<file path="src/rtl/seg7_scan_decoder.sv">
// seg7_scan_decoder
// Reads a multiplexed, active-low 7-segment display bus and turns it back
// into hex nibbles. It is the reader-side partner of the hex-to-7-segment
// driver. Both the bus and the digit selects are synchronised into the clock
// domain. A pattern must be held for STABLE_CYCLES identical samples before
// it is decoded and written into the digit it selects. When every digit has
// been refreshed, the block pulses frame_strobe for one cycle.
//
// Ports:
//   clk          : single clock; all state changes on the rising edge
//   rst_n        : asynchronous active-low reset
//   seg_n        : segment lines, active-low, bit0=a .. bit6=g (asynchronous)
//   dig_sel      : digit enables, active-high, expected one-hot (asynchronous)
//   clr          : synchronous clear of captured digits and error flag
//   value        : decoded nibbles; digit i occupies bits [4i+3:4i]
//   digit_valid  : digit i holds a legal non-blank nibble
//   digit_blank  : last accepted pattern for digit i was blank
//   frame_strobe : one-cycle pulse after every digit has been accepted
//   pat_err      : sticky flag for illegal patterns or bad digit selects
module seg7_scan_decoder #(
   parameter int NUM_DIGITS    = 4,
   parameter int STABLE_CYCLES = 4
) (
   input  logic                    clk,
   input  logic                    rst_n,
   input  logic [6:0]              seg_n,
   input  logic [NUM_DIGITS-1:0]   dig_sel,
   input  logic                    clr,
   output logic [4*NUM_DIGITS-1:0] value,
   output logic [NUM_DIGITS-1:0]   digit_valid,
   output logic [NUM_DIGITS-1:0]   digit_blank,
   output logic                    frame_strobe,
   output logic                    pat_err
);

   localparam int VW = 7 + NUM_DIGITS;
   localparam logic [VW-1:0] IDLE_VEC = {7'h7F, {NUM_DIGITS{1'b0}}};
   localparam logic [7:0] STABLE_LIM = 8'(STABLE_CYCLES);

   typedef enum logic [1:0] {
      ST_WAIT,
      ST_SETTLE,
      ST_ACCEPT,
      ST_HELD
   } state_t;

   state_t state, state_next;
   logic [7:0] cnt, cnt_next;

   logic [6:0]            seg_s1, seg_s2;
   logic [NUM_DIGITS-1:0] sel_s1, sel_s2;
   logic [VW-1:0]         cur_vec, prev_vec, held_vec;
   logic [NUM_DIGITS-1:0] captured, cap_set;

   logic [6:0]            acc_seg;
   logic [NUM_DIGITS-1:0] acc_sel;
   logic [4:0]            dec;
   logic                  accepting, sel_ok, is_blank, is_idle;
   logic                  wr_digit, wr_blank, set_err, frame_done;

   // Returns {legal, nibble} for the canonical active-low hex glyphs.
   // Blank and all other patterns return legal=0.
   function automatic logic [4:0] decode_seg(input logic [6:0] s);
      case (s)
         7'h40:   decode_seg = 5'h10;
         7'h79:   decode_seg = 5'h11;
         7'h24:   decode_seg = 5'h12;
         7'h30:   decode_seg = 5'h13;
         7'h19:   decode_seg = 5'h14;
         7'h12:   decode_seg = 5'h15;
         7'h02:   decode_seg = 5'h16;
         7'h78:   decode_seg = 5'h17;
         7'h00:   decode_seg = 5'h18;
         7'h10:   decode_seg = 5'h19;
         7'h08:   decode_seg = 5'h1A;
         7'h03:   decode_seg = 5'h1B;
         7'h46:   decode_seg = 5'h1C;
         7'h21:   decode_seg = 5'h1D;
         7'h06:   decode_seg = 5'h1E;
         7'h0E:   decode_seg = 5'h1F;
         default: decode_seg = 5'h00;
      endcase
   endfunction

   // Two-flop synchronisers for the asynchronous bus, plus one more register
   // that holds the previous synchronised sample for the stability compare.
   // After reset they sit at the idle bus, so a live pattern present at
   // reset release is seen as a change and gets decoded.
   always_ff @(posedge clk or negedge rst_n) begin
      if (!rst_n) begin
         seg_s1   <= 7'h7F;
         seg_s2   <= 7'h7F;
         sel_s1   <= '0;
         sel_s2   <= '0;
         prev_vec <= IDLE_VEC;
      end else begin
         seg_s1   <= seg_n;
         seg_s2   <= seg_s1;
         sel_s1   <= dig_sel;
         sel_s2   <= sel_s1;
         prev_vec <= cur_vec;
      end
   end

   assign cur_vec = {seg_s2, sel_s2};

   // FSM state and stability counter register
   always_ff @(posedge clk or negedge rst_n) begin
      if (!rst_n) begin
         state <= ST_WAIT;
         cnt   <= '0;
      end else begin
         state <= state_next;
         cnt   <= cnt_next;
      end
   end

   // Next-state logic. While settling, cnt counts the consecutive identical
   // samples, including the first sample of the new pattern. HELD compares
   // against the accepted vector rather than the previous sample. This way a
   // change that lands during the ACCEPT cycle is still detected.
   always_comb begin
      state_next = state;
      cnt_next   = cnt;
      case (state)
         ST_WAIT: begin
            cnt_next = '0;
            if (cur_vec != prev_vec) begin
               cnt_next   = 8'd1;
               state_next = ST_SETTLE;
            end
         end
         ST_SETTLE: begin
            if (cur_vec != prev_vec) begin
               cnt_next = 8'd1;
            end else begin
               if (cnt != 8'hFF) cnt_next = cnt + 8'd1;
               if (cnt_next >= STABLE_LIM) state_next = ST_ACCEPT;
            end
         end
         ST_ACCEPT: begin
            state_next = ST_HELD;
         end
         ST_HELD: begin
            if (cur_vec != held_vec) begin
               cnt_next   = 8'd1;
               state_next = ST_SETTLE;
            end
         end
         default: begin
            state_next = ST_WAIT;
            cnt_next   = '0;
         end
      endcase
      if (clr) begin
         state_next = ST_WAIT;
         cnt_next   = '0;
      end
   end

   // Accept-cycle decisions. The accepted pattern is taken from prev_vec,
   // which holds the sample that completed the stability run. An all-zero
   // select with a blank bus is the idle bus, so it raises no error.
   always_comb begin
      acc_seg    = prev_vec[VW-1:NUM_DIGITS];
      acc_sel    = prev_vec[NUM_DIGITS-1:0];
      dec        = decode_seg(acc_seg);
      accepting  = (state == ST_ACCEPT) && !clr;
      sel_ok     = ($countones(acc_sel) == 1);
      is_blank   = (acc_seg == 7'h7F);
      is_idle    = is_blank && (acc_sel == '0);
      wr_digit   = accepting && sel_ok && dec[4];
      wr_blank   = accepting && sel_ok && is_blank;
      set_err    = accepting && !is_idle && (!sel_ok || (!dec[4] && !is_blank));
      cap_set    = (wr_digit || wr_blank) ? (captured | acc_sel) : captured;
      frame_done = (wr_digit || wr_blank) && (&cap_set);
   end

   // Captured digits, decoded outputs and frame tracking. Re-accepting a
   // digit before the frame completes only overwrites it, because captured
   // is a set of flags and not a count.
   always_ff @(posedge clk or negedge rst_n) begin
      if (!rst_n) begin
         value        <= '0;
         digit_valid  <= '0;
         digit_blank  <= '0;
         captured     <= '0;
         frame_strobe <= 1'b0;
         pat_err      <= 1'b0;
         held_vec     <= IDLE_VEC;
      end else begin
         frame_strobe <= 1'b0;
         if (state == ST_ACCEPT) held_vec <= prev_vec;
         if (clr) begin
            value       <= '0;
            digit_valid <= '0;
            digit_blank <= '0;
            captured    <= '0;
            pat_err     <= 1'b0;
         end else begin
            if (wr_digit) begin
               for (int i = 0; i < NUM_DIGITS; i++) begin
                  if (acc_sel[i]) value[4*i +: 4] <= dec[3:0];
               end
               digit_valid <= digit_valid | acc_sel;
               digit_blank <= digit_blank & ~acc_sel;
            end
            if (wr_blank) begin
               digit_valid <= digit_valid & ~acc_sel;
               digit_blank <= digit_blank | acc_sel;
            end
            if (set_err) pat_err <= 1'b1;
            if (frame_done) begin
               captured     <= '0;
               frame_strobe <= 1'b1;
            end else begin
               captured <= cap_set;
            end
         end
      end
   end

endmodule

</file>
<file path="config.mk">
export PLATFORM = ihp-sg13g2
export DESIGN_NAME = seg7_scan_decoder
export DESIGN_NICKNAME = d
export VERILOG_FILES = /design/src/rtl/seg7_scan_decoder.sv
export SDC_FILE = /design/constraint.sdc
export NUM_CORES = 1
export LEC_CHECK = 0
export ABC_AREA = 1
export BUFFER_PORTS_ARGS = -buffer_cell sg13g2_buf_4
export CAP_MARGIN = 20
export CORE_UTILIZATION = 42
export DETAILED_ROUTE_END_ITERATION = 8
export PLACE_DENSITY = 0.65
export SKIP_LAST_GASP = 1
export SLEW_MARGIN = 0
export SYNTH_ARGS = -nofsm -noshare
export SYNTH_HDL_FRONTEND = slang
export SYNTH_SLANG_ARGS = --single-unit
</file>
<file path="constraint.sdc">
create_clock -name clk -period 1.3 [get_ports clk]
set_clock_uncertainty 0.15 [all_clocks]
set_input_delay 0 -clock clk [delete_from_list [all_inputs] [get_ports clk]]
set_output_delay 0 -clock clk [all_outputs]
set_load 0.005 [all_outputs]
</file>
# After elaboration in Yosys (flattened, before gate mapping)
# Index checks and enable logic that the tools add are counted.
dict set report totals {
  input_bits 14
  word_cells 123
  out_inout_bits 26
  ff_bits 84
}
dict set report op_classes {
  n_lt_le_gt_ge 1
  n_bitwise 6
  n_addsub 4
  n_mux 34
  n_eq_ne 27
  n_reduce_logical 34
}
# op count
set ops {}
lappend ops {{5-bit one-hot mux with 16 select lines} 1}
lappend ops {{4-bit two-way mux} 13}
lappend ops {{8-bit two-way mux} 6}
lappend ops {{7-bit == test (second input constant)} 5}
lappend ops {{16-bit two-way mux} 2}
lappend ops {{8-bit one-hot mux with 3 select lines} 1}
lappend ops {{11-bit inequality test} 2}
lappend ops {{7-bit by 5-bit == test with 1-bit output (second input constant)} 3}
lappend ops {{7-bit by 6-bit == test with 1-bit output (second input constant)} 3}
lappend ops {{7-bit by 2-bit == test with 1-bit output (second input constant)} 2}
lappend ops {{7-bit by 4-bit == test with 1-bit output (second input constant)} 2}
lappend ops {{3-bit inequality test (second input constant)} 4}
lappend ops {{4-bit bitwise OR} 3}
lappend ops {{2-bit nonzero test} 6}
lappend ops {{2-bit two-way mux} 5}
lappend ops {{2-bit AND reduction} 5}
lappend ops {{1-bit logical AND} 9}
lappend ops {{8-bit by 1-bit adder with 8-bit output (second input constant)} 1}
lappend ops {{4-bit AND} 2}
lappend ops {{8-bit by 3-bit greater-or-equal comparator with 1-bit output (second input constant)} 1}
lappend ops {{8-bit inequality test (second input constant)} 1}
lappend ops {{2-bit one-hot mux with 4 select lines} 1}
lappend ops {{4-bit AND reduction} 2}
lappend ops {{7-bit by 3-bit == test with 1-bit output (second input constant)} 1}
lappend ops {{14 further kinds} 25}

# Longest topological paths before layout
# Gate-level depths: netlist (run 1).
dict set report logic_depth {
  depth_word 11
  ltp_mapped 15
  depth_no_buf 15
}

# Least setup slack after synthesis (run 1)
# Ideal clock, no wire load.
dict set report synth_timing {
  path_type {reg2reg}
  from {register prev_vec[10]}
  to {register captured[0]}
  stages_incl_launch_ff 13
  period_less_slack_ps 1370
  setup_ps 127
  slack_ps -70
  path_buffers 0
  arrival_ps 1093
  required_ps 1023
  cell_sequence {dfrbpq_1 > nand2_2 > nor2_2 > nand3_1 > nand3_1 > nor2_1 > nor2b_2 > nand2_2 > nand3_1 > nand2_2 > nand2_2 > nor2_2 > nor3_1}
}
dict set report synth_between {
  elab_chain_cells 9
  word_cells_on_any_way 26
  cone_classes {eq/ne (16); mux (4); reduce/logical (6)}
}
# item line_no
set synth_rtl {}
lappend synth_rtl {{start, declared} 52} ;# logic [VW-1:0] cur_vec, prev_vec, held_vec;
lappend synth_rtl {{start signal, assigned} 101} ;# prev_vec <= cur_vec;
lappend synth_rtl {{7-bit by 4-bit == test with 1-bit output (tied with other cells)} 64} ;# case (s)
lappend synth_rtl {{5-bit one-hot mux with 16 select lines} 64}
lappend synth_rtl {{1-bit logical AND} 172} ;# wr_digit = accepting && sel_ok && dec[4];
lappend synth_rtl {{1-bit logical OR (*)} {175, 176}}
lappend synth_rtl {{4-bit two-way mux} 175} ;# cap_set = (wr_digit || wr_blank) ? (captured | acc_sel) : captured;
lappend synth_rtl {{4-bit AND reduction} 176} ;# frame_done = (wr_digit || wr_blank) && (&cap_set);
lappend synth_rtl {{1-bit logical AND} 176}
lappend synth_rtl {{4-bit two-way mux (*)} 213} ;# if (frame_done) begin
lappend synth_rtl {{4-bit two-way mux (*)} 194} ;# if (clr) begin
lappend synth_rtl {{end signal, assigned} 217} ;# captured <= cap_set;
lappend synth_rtl {{end, declared} 53} ;# logic [NUM_DIGITS-1:0] captured, cap_set;
# Mark *: on every way between the ends. The rest lies on a longest branch, timed or not.
# A chain may end at the register's enable or synchronous reset.

# Worst setup path in the final report (run 1)
dict set report layout_timing {
  from {register cnt[0]}
  to {register state[1]}
}
dict set report layout_between {
  elab_chain_cells 7
  word_cells_on_any_way 8
  cone_classes {add/sub (1); order compare (1); eq/ne (2); mux (3); reduce/logical (1)}
}
# item line_no
set layout_rtl {}
lappend layout_rtl {{start, declared} 48} ;# logic [7:0] cnt, cnt_next;
lappend layout_rtl {{start signal, assigned} 114} ;# cnt <= cnt_next;
lappend layout_rtl {{8-bit by 1-bit adder with 8-bit output or 8-bit inequality test (tied branches)} 137} ;# if (cnt != 8'hFF) cnt_next = cnt + 8'd1;
lappend layout_rtl {{8-bit two-way mux (*)} 137}
lappend layout_rtl {{8-bit two-way mux (*)} 134} ;# if (cur_vec != prev_vec) begin
lappend layout_rtl {{8-bit two-way mux (*)} 125} ;# case (state)
lappend layout_rtl {{8-bit by 3-bit greater-or-equal comparator with 1-bit output (*)} 138} ;# if (cnt_next >= STABLE_LIM) state_next = ST_ACCEPT;
lappend layout_rtl {{3-bit inequality test (no source line) (*)} n/a}
lappend layout_rtl {{4-bit AND reduction (no source line) (*)} n/a}
lappend layout_rtl {{end signal, assigned} 113} ;# state <= state_next;
lappend layout_rtl {{end, declared} 47} ;# state_t state, state_next;
# Mark *: on every way between the ends. The rest lies on a longest branch, timed or not. The select of a mux whose other input is x is not followed.

==> impl_metrics.tcl, run 1 <==
set metrics [dict create \
    status "finished with violations" \
    violations "fanout limit, setup timing" \
    yosysWarnings 1 \
    cts_buffers 17 \
    worst_setup_path_start_kind "flip-flop" \
    cts_root_buf "buf_4" \
    drv_fanout 1 \
    cp_max_fo 2 \
    final-max-slew-violation-count 0 \
    place_ws_ns -0.1670 \
    vias 3352 \
    synthesis.area_um2 6993 \
    yosysTopAreaCell "dfrbpq_1" \
    io_buffer_count 39 \
    start_util 0.4358 \
    switching_share 0.1821 \
    seq_area_frac_synth 0.5885 \
    min_path_type "flip-flop to flip-flop" \
    p_leak_nw 469.3 \
    finalHoldViolations 0 \
    drcViolationCount 0 \
    fin_crit_sh 1.164 \
    antenna_cells 0 \
    antenna_found_initial 0 \
    wl_per_cell_um 19.41 \
    clk_path_buf_depth 2 \
    p_int_w 0.005119 \
    die_area_um2 26910 \
    drive_above_1_share 0.2357 \
    syn_nets 432 \
    ys_ff_latch 84 \
    drtIter0Drc 136 \
    power.combinational.fraction 0.110 \
    finalWorstSetupSlack_ns -0.2134 \
    core_area_um2 16050 \
    rsz0062_at_grt "yes" \
    switching_power_w 0.001140 \
    pin_count 40 \
    path_class "flip-flop to flip-flop" \
    grt_busiest_layer "Metal2" \
    dp_hpwl_um 9345 \
    maxSlewHeadroom 0.9048 \
    cts_max_level 4 \
    areaGrowthSynthToFinish_pct 37.78 \
    grt_pass1_wl_um 20750 \
    grtUsageTotal 0.06730 \
    grt_use_metal3 0.1028 \
    nFillCells 843 \
    multi_input_area_um2 2582 \
    wirelength_um 12600 \
    worstRegToRegCells 14 \
    register_area_um2 4131 \
    worstPathArrival_ns 1.56 \
    powerDensity_nw_per_um2 649.7 \
    cp-end-kind "flip-flop" \
    power_frac_clock 0.266 \
    nets 650 \
    tap_cells 0 \
    clock_latency_ns 0.34 \
    seqPwrFrac 0.624 \
    tns_ns -4.978 \
    setup_viol_count_final 38 \
    fmax_mhz 660.8 \
    grt_pass1_vias 3457 \
    fp-row-count 33 \
    rrSetupSlack_ns -0.21 \
    die_x_um 164.0 \
    yosys.cell_types.count 29 \
    power_w 0.006259 \
    clk_pin_slew_ns 0.03 \
    fp.dieH_um 164.0 \
    whs_ns 0.04424 \
    drv_cap 0 \
    cp_data_required_time_ns 1.35 \
    cts_tree "done" \
    syn_inst 418 \
    gr-usage-metal4 0 \
    gp_congestion 0.4828 \
    synth_common_cells "84 x dfrbpq_1, 59 x nand2_1, 52 x inv_1" \
    ir_drop_uv 6748 \
    post-synth-top-count-cell "dfrbpq_1" \
    ant_nets 0 \
    synth_top_area_frac 0.5885 \
    hold_path_depth 0 \
    grt-ovfl-total 0 \
    viasPerCell 5.165 \
    ys.flop_type "dfrbpq_1" \
    cts.sinks 84 \
    syn_avg_cell_area_um2 16.73 \
    grt_max_degree 17 \
    synthTopCellsByArea "dfrbpq_1 59%, nand2_1 6.1%, o21ai_1 5.6%" \
    metal2_usage 0.1740 \
    dr.pass1.iters 4 \
    post-route-min-period_ns 1.513 \
    tightestPinTransition_ns 0.2388 \
]
-- layout by cell type (no fill, tap or decap) --
cell and n:
buf_2 18, nor2b_1 2, nor3_2 2, o21ai_1 43, nor2_1 41, inv_8 1
dfrbpq_2 9, a21oi_1 19, dfrbpq_1 75, nor2b_2 1, dlygate4sd3_1 25, a21o_1 1
and2_1 2, nand4_1 5, inv_2 10, nor3_1 8, nand2b_1 5, nand3_1 19
nand2_2 28, and2_2 1, nor2_2 14, nand3b_1 1, and3_1 2, buf_8 16
nor4_2 1, inv_4 6, xor2_1 8, inv_1 55, buf_1 125, buf_4 42
a21oi_2 4, mux2_1 1, nand2_1 40, xnor2_1 18, a22oi_1 1
-- power groups by stage --
stage	clock [W]	combinational (W)	sequential [W]
after floorplan	0	0.000352	0.00392
after global placement	0	0.000597	0.00393
after detailed placement	0	0.000604	0.00394
after CTS	0.00172	0.000673	0.00391
after global routing	0.00183	0.000777	0.00392
final	0.00167	0.000687	0.00391
-- kinds of logic after synthesis --
family                 count (synthesis)  share of synthesized area
AO/OA/AOI/OAI                         68                    0.09055
XOR/XNOR                              26                    0.05397
buffers and inverters                 67                    0.06020
flip-flops                            84                     0.5885
multiplexers                           1                   0.002595
AND/OR/NAND/NOR                      172                     0.2042
-- registers in the layout (all words and copies together), names as in the netlist, 7 cells and up --
| register | flops |
|---|---|
| value | 16 |
| held_vec | 11 |
| prev_vec | 11 |
| cnt | 8 |
| seg_s1 | 7 |
| seg_s2 | 7 |
-- worst paths after layout --
kind | from | end
worst max-delay path | cnt[0]$_DFFE_PN0P_ | state[1]$_DFFE_PN0P_
worst min-delay path | seg_s1[3]$_DFF_PN1_ | seg_s2[3]$_DFF_PN1_
worst max register to register | cnt[0]$_DFFE_PN0P_ | state[1]$_DFFE_PN0P_
worst min register to register | seg_s1[3]$_DFF_PN1_ | seg_s2[3]$_DFF_PN1_
max in group asynchronous | rst_n | seg_s2[6]$_DFF_PN1_
min in group asynchronous | rst_n | sel_s2[1]$_DFF_PN0_
-- worst max-delay path, cell delays in order, from the launching register on --
cell	delay, ns
dfrbpq_2	0.20
nand2_2	0.06
inv_2	0.04
nand3_1	0.15
nor2_2	0.08
nand3_1	0.09
buf_2	0.10
buf_1	0.07
nand2_1	0.04
nor2_1	0.04
nand3_1	0.05
nand2_1	0.06
nand2_1	0.04
nand3_1	0.10
o21ai_1	0.11
-- timing repair --
| item | 4_1_cts | 5_1_grt |
|---|---|---|
| gates resized for setup | 21 | 30 |
| pin swaps | 15 | 18 |
| hold endpoints to repair | 38 | 0 |
| setup buffers | 23 | 14 |
| hold buffers | 25 | 0 |
| setup endpoints to repair | 40 | 44 |
-- metal layers --
metal / vias up / wire length (um)
Metal2: 1447 / 6933
Metal4: 0 / 288
Metal3: 55 / 5377
Metal5: - / 0
Metal1: 1850 / -
-- area by class of cell --
type	count	area share
Clock inverter	12	0.006780
Sequential cell	84	0.4288
Inverter	60	0.04049
Timing Repair Buffer	206	0.2130
Multi-Input combinational cell	267	0.2680
Clock buffer	20	0.04294
-- per-stage QoR --
| stage | instances | utilization | instance area (um^2) |
|---|---|---|---|
| 2_1_floorplan | 418 | - | 7038 |
| 4_1_cts | 642 | 0.5911 | 9486 |
| 5_1_grt | 649 | 0.6004 | 9634 |
| 3_5_place_dp | 564 | 0.5219 | 8375 |
| 6_report | 649 | 0.6004 | 9634 |
| 3_3_place_gp | 563 | 0.5215 | 8368 |
Power figures use the tool's default switching activity.
==> run 2: changes to the inputs <==
--- a/config.mk
+++ b/config.mk
@@ -10,7 +10,7 @@
 export CAP_MARGIN = 20
 export CORE_UTILIZATION = 42
 export DETAILED_ROUTE_END_ITERATION = 8
-export PLACE_DENSITY = 0.65
+export PLACE_DENSITY_LB_ADDON = 0.15
 export SKIP_LAST_GASP = 1
 export SLEW_MARGIN = 0
 export SYNTH_ARGS = -nofsm -noshare
==> run 2 against run 1 <==
Effect of this change:
- the run still ends with fanout limit, setup timing unresolved
- largest power group unchanged
- combinational power up 0.6%
- total power up 0.75%
- sequential share of layout area down 0.42 points
- sequential power about the same
- global-route usage up 0.31 points
- design area up 1.1%
- critical endpoint is now value[11]$_DFFE_PN0P_
==> impl_metrics.tcl, run 2 (synthesis results as in run 1) <==
set metrics [dict create \
    status "finished with violations" \
    violations "fanout limit, setup timing" \
    path_class "flip-flop to flip-flop" \
    rsz0062_at_grt "yes" \
    cpMostUsedCell "nand2_2" \
    whs_ns 0.04354 \
    p_leak_nw 457.9 \
    grtUsageTotal 0.07036 \
    clk_path_buf_depth 2 \
    grt_pass1_vias 3589 \
    mostFrequentLayoutCells "141 x buf_1, 72 x dfrbpq_1, 54 x inv_1" \
    largest_register "value" \
    grt-ovfl-total 0 \
    worstPathArrival_ns 1.56 \
    fmax_mhz 661.6 \
    wirelength_um 13460 \
    largest_reg_flops 16 \
    hold_path_depth 0 \
    cp_data_required_time_ns 1.35 \
    dpl-instance-area_um2 8323 \
    hold_start "seg_s1[1]$_DFF_PN1_" \
    nFillCells 867 \
    register_area_um2 4137 \
    drtIter0Drc 125 \
    pin_count 40 \
    cts_max_level 4 \
    clock_latency_ns 0.34 \
    multi_input_area_um2 2611 \
    worst_setup_path_start_kind "flip-flop" \
    clk_pin_slew_ns 0.03 \
    cts_tree "done" \
    power_frac_clock 0.271 \
    cp_max_fo 8 \
    design_area_um2 9743 \
    wl_per_cell_um 20.45 \
    fin_crit_sh 1.163 \
    nets 659 \
    r2r_end "value[11]$_DFFE_PN0P_" \
    metal2_usage 0.1751 \
    core_area_um2 16050 \
    grt_pass1_wl_um 21420 \
    finalWorstSetupSlack_ns -0.2116 \
    fp.dieH_um 164.0 \
    cpMaxStageDelayCell "dfrbpq_2" \
    tap_cells 0 \
    final-max-slew-violation-count 0 \
    holdPathEnd "seg_s2[1]$_DFF_PN1_" \
    seqPwrFrac 0.619 \
    antenna_found_initial 0 \
    wl_metal2_um 7185 \
    cpPeakStageDelay_ns 0.23 \
    p_int_w 0.005118 \
    reg_top3 "value: 16 flops, held_vec: 11 flops, prev_vec: 11 flops" \
    route.metal4.wl_um 469 \
    start_util 0.4358 \
    powerDensity_nw_per_um2 647.3 \
    drive_above_1_share 0.2371 \
    critPathTopFamily "simple AND/OR/NAND/NOR gates" \
    ir_drop_uv 17360 \
    drv_cap 0 \
    antenna_cells 0 \
    areaGrowthSynthToFinish_pct 39.34 \
    mostFrequentLayoutCell "buf_1" \
    drcViolationCount 0 \
    cp.buffers_inverters 3 \
    drv_fanout 1 \
    io_buffer_count 39 \
    gr-usage-metal4 0.002212 \
    vias 3451 \
    fp-row-count 33 \
    power_w 0.006306 \
    cp-end-kind "flip-flop" \
    crit_path_cell_trace "inv_4 > nand2_2 > nor2_1 > nand2_2 > nand3_1 > nor2_1 > nor2b_2 > inv_2 > nand2_2 > buf_1 > nor2_2 > nor2_2 > nand2_1 > o21ai_1" \
    worstRegToRegCells 14 \
    post-route-min-period_ns 1.512 \
    die_area_um2 26910 \
    power.combinational.fraction 0.110 \
    gp_congestion 0.4594 \
    grt_use_metal3 0.1111 \
    finalHoldViolations 0 \
    cts.sinks 84 \
    grt_busiest_layer "Metal2" \
    cts_root_buf "buf_4" \
    setup_viol_count_final 40 \
    rrSetupSlack_ns -0.21 \
    dp_hpwl_um 9348 \
    viasPerCell 5.245 \
    dr.pass1.iters 4 \
    fin_util 0.6072 \
    timing.rr.start "prev_vec[5]$_DFF_PN1_" \
    tns_ns -5.666 \
    tightestPinTransition_ns 0.2763 \
    switching_power_w 0.001188 \
    ant_nets 0 \
    switching_share 0.1884 \
    die_x_um 164.0 \
    cts_buffers 17 \
    grt_max_degree 17 \
    dr_wl_metal3_um 5803 \
    maxSlewHeadroom 0.8898 \
    min_path_type "flip-flop to flip-flop" \
]
==> run 2: cell count changes in the layout (fill, tap and decap cells not counted), moves of 4 or more <==
cell / before / now
nor3_1: 8 / 4
nand2_2: 28 / 24
nor3_2: 2 / 6
buf_1: 125 / 141
nor2_2: 14 / 18
nand2_1: 40 / 44
buf_2: 18 / 11
nor2_1: 41 / 37
==> run 2: how the worst max path moves through the flow <==
stage,from,to,slack [ns],cells after the start
2_1_floorplan,prev_vec[8]$_DFF_PN1_,captured[0]$_DFF_PN0_,-0.05,12
3_3_place_gp,prev_vec[7]$_DFF_PN1_,value[11]$_DFFE_PN0P_,-0.16,15
3_5_place_dp,prev_vec[8]$_DFF_PN1_,value[11]$_DFFE_PN0P_,-0.18,15
4_1_cts,prev_vec[9]$_DFF_PN1_,value[11]$_DFFE_PN0P_,-0.16,13
5_1_grt,prev_vec[7]$_DFF_PN1_,value[9]$_DFFE_PN0P_,-0.34,13
6_report,prev_vec[5]$_DFF_PN1_,value[11]$_DFFE_PN0P_,-0.21,14
==> run 2: final cells by class <==
class / count / area share
Sequential cell: 84 / 0.4246
Timing Repair Buffer: 215 / 0.2177
Multi-Input combinational cell: 267 / 0.2680
Clock buffer: 20 / 0.04246
Clock inverter: 12 / 0.006704
Inverter: 60 / 0.04060
==> run 2: power by group through the flow <==
stage | Combinational [W] | Sequential [W] | Clock (W)
2_1_floorplan | 0.000352 | 0.00392 | 0
3_3_place_gp | 0.000608 | 0.00393 | 0
3_5_place_dp | 0.000613 | 0.00393 | 0
4_1_cts | 0.000683 | 0.00391 | 0.00175
5_1_grt | 0.000776 | 0.00392 | 0.00187
6_report | 0.000691 | 0.00390 | 0.00171
==> run 2: repair_timing <==
item	CTS	global route
pin swaps	25	17
setup endpoints to repair	43	44
setup buffers	41	19
hold endpoints to repair	50	0
hold buffers	24	0
resized for setup	31	21
==> run 2: metrics by stage <==
stage               cells  worst slack [ns]
floorplan             418          -0.05073
global placement      554           -0.1580
global route          658           -0.3434
detailed placement    554           -0.1790
finish                658           -0.2116
CTS                   646           -0.1621
==> run 2: routing by layer <==
metal | share of wire | up-vias
Metal5 | 0 | -
Metal4 | 0.035 | 0
Metal3 | 0.43 | 65
Metal2 | 0.53 | 1513
Metal1 | - | 1873
==> run 3: changes to the inputs <==
--- a/config.mk
+++ b/config.mk
@@ -8,6 +8,7 @@
 export ABC_AREA = 1
 export BUFFER_PORTS_ARGS = -buffer_cell sg13g2_buf_4
 export CAP_MARGIN = 20
+export CORE_ASPECT_RATIO = 1.2
 export CORE_UTILIZATION = 42
 export DETAILED_ROUTE_END_ITERATION = 8
 export PLACE_DENSITY_LB_ADDON = 0.15
==> run 3 against run 2 <==
Effect of this change:
- the flow finishes with violations (hold timing, fanout limit, setup timing)
- count of clock-buffer cells in the layout unchanged
- worst hold slack got worse by 0.15 ns
- largest power group unchanged
- register-to-register slack barely moved
==> impl_metrics.tcl, run 3 (synthesis results as in run 1) <==
set metrics [dict create \
    status "finished with violations" \
    violations "hold timing, fanout limit, setup timing" \
    wl_per_cell_um 20.37 \
    worst-path-stages 13 \
    pin_count 40 \
    grt_pass1_vias 3416 \
    mostFrequentLayoutCell "buf_1" \
    antenna_found_initial 0 \
    critical_path.startpoint "cnt[0]$_DFFE_PN0P_" \
    io_buffer_count 39 \
    cts_tree "done" \
    cp-endpoint "state[1]$_DFFE_PN0P_" \
    mostFrequentLayoutCells "137 x buf_1, 75 x dfrbpq_1, 54 x inv_1" \
    r2r_end "state[1]$_DFFE_PN0P_" \
    fp.dieH_um 176.3 \
    register_area_um2 4131 \
    gp_congestion 0.4830 \
    start_util 0.4269 \
    rsz0062_at_grt "yes" \
    clk_path_buf_depth 2 \
    timing.rr.start "cnt[0]$_DFFE_PN0P_" \
    grtUsageTotal 0.06759 \
    finalWorstSetupSlack_ns -0.2051 \
    die_area_um2 26940 \
    setup_viol_count_final 40 \
    powerDensity_nw_per_um2 737.1 \
    cpMaxStageDelayCell "dfrbpq_2" \
    vias 3388 \
    fin_crit_sh 1.158 \
    tns_ns -5.346 \
    multi_input_area_um2 2660 \
    clk_pin_slew_ns 0.03 \
    final-max-slew-violation-count 0 \
    path_class "flip-flop to flip-flop" \
    rrSetupSlack_ns -0.21 \
    cpPeakStageDelay_ns 0.19 \
    grt_pass1_wl_um 20710 \
    maxSlewHeadroom 0.8774 \
    power_w 0.007311 \
    drtIter0Drc 127 \
    cts_buffers 17 \
    whs_ns -0.1030 \
    p_leak_nw 476.5 \
    drv_cap 0 \
    finalHoldViolations 6 \
    cts.sinks 84 \
    cp_max_fo 3 \
    ant_nets 0 \
    dp_cells 553 \
    cpMostUsedCell "nand3_1" \
    drive_above_1_share 0.2539 \
    worst_setup_path_start_kind "flip-flop" \
    tap_cells 0 \
    core_area_um2 16380 \
    cts_max_level 4 \
    cts_hold_buf 13 \
    reg_top3 "value: 16 flops, held_vec: 11 flops, prev_vec: 11 flops" \
    antenna_cells 0 \
    ir_drop_uv 17750 \
    grt-ovfl-total 0 \
    areaGrowthSynthToFinish_pct 41.83 \
    critPathTopFamily "simple AND/OR/NAND/NOR gates" \
    clock_latency_ns 0.29 \
    largest_register "value" \
    largest_reg_flops 16 \
    fin_cells 642 \
    worstPathArrival_ns 1.52 \
    cp_data_required_time_ns 1.31 \
    cp-end-kind "flip-flop" \
    wirelength_um 13080 \
    fp-row-count 37 \
    post-route-min-period_ns 1.505 \
    fin_util 0.6055 \
    tightestPinTransition_ns 0.3074 \
    drv_fanout 1 \
    nets 643 \
    crit_path_cell_trace "nand2_2 > inv_2 > nand3_1 > nor2_2 > nand3_1 > buf_1 > nor2_2 > nor2_2 > nand3_1 > nand2_2 > nand2_2 > nand3_1 > o21ai_1" \
    dp_hpwl_um 9356 \
    grt_max_degree 17 \
    dr.pass1.iters 4 \
    cts_root_buf "buf_8" \
    viasPerCell 5.277 \
    nFillCells 851 \
    min_path_type "input pin to flip-flop" \
    drcViolationCount 0 \
    worstRegToRegCells 13 \
    cp.buffers_inverters 2 \
    fmax_mhz 664.4 \
    die_x_um 152.8 \
]
## run 3: changes by cell type in the layout (fill, tap and decap cells not counted), sizes merged
| cell | delta |
|---|---|
| buf | -5 |
| dlygate4sd3 | -11 |
## run 3: layer usage
metal   vias to the layer above  wire length [um]  global-route usage
Metal1                     1850                 -                   -
Metal2                     1465              7500              0.1799
Metal3                       73              5246              0.1006
Metal4                        0               328                   0
Metal5                        -                 0                   0
## run 3: what timing repair did
item                       4_1_cts  5_1_grt
resized for setup               27       29
setup endpoints to repair       39       40
setup buffers                   24       30
hold endpoints to repair        45        2
pin swaps                       21       24
## run 3: report_power, final
part,internal [W],total (W),switching [W]
clock network,0.00189,0.00274,0.000848
logic,0.000324,0.000663,0.000339
registers,0.00380,0.00391,0.000110
total,0.00601,0.00731,0.00130
## run 3: how the worst min path moves through the flow
stage / cells after the start / startpoint / end
after floorplan: 0 / dig_sel[0] / sel_s1[0]$_DFF_PN0_
final: 4 / clr / state[1]$_DFFE_PN0P_
after detailed placement: 1 / dig_sel[1] / sel_s1[1]$_DFF_PN0_
after global placement: 1 / dig_sel[1] / sel_s1[1]$_DFF_PN0_
after global routing: 4 / clr / state[1]$_DFFE_PN0P_
after CTS: 4 / clr / state[1]$_DFFE_PN0P_
## run 3: cell type report
class	instances	area share
Sequential cell	84	0.4166
Multi-Input combinational cell	267	0.2682
Timing Repair Buffer	199	0.1928
Clock buffer	20	0.07775
Inverter	60	0.03805
Clock inverter	12	0.006586
## run 3: stage by stage
stage	area (um^2)	setup slack [ns]
2_1_floorplan	7038	-0.05073
5_1_grt	9918	-0.3328
4_1_cts	9616	-0.1539
3_5_place_dp	8294	-0.1771
3_3_place_gp	8294	-0.1470
6_report	9918	-0.2051
## run 3: tightest hold or removal path: stages
cell	delay, ns
buf_4	0.08
nor3_1	0.07
nor2_1	0.08
o21ai_1	0.07
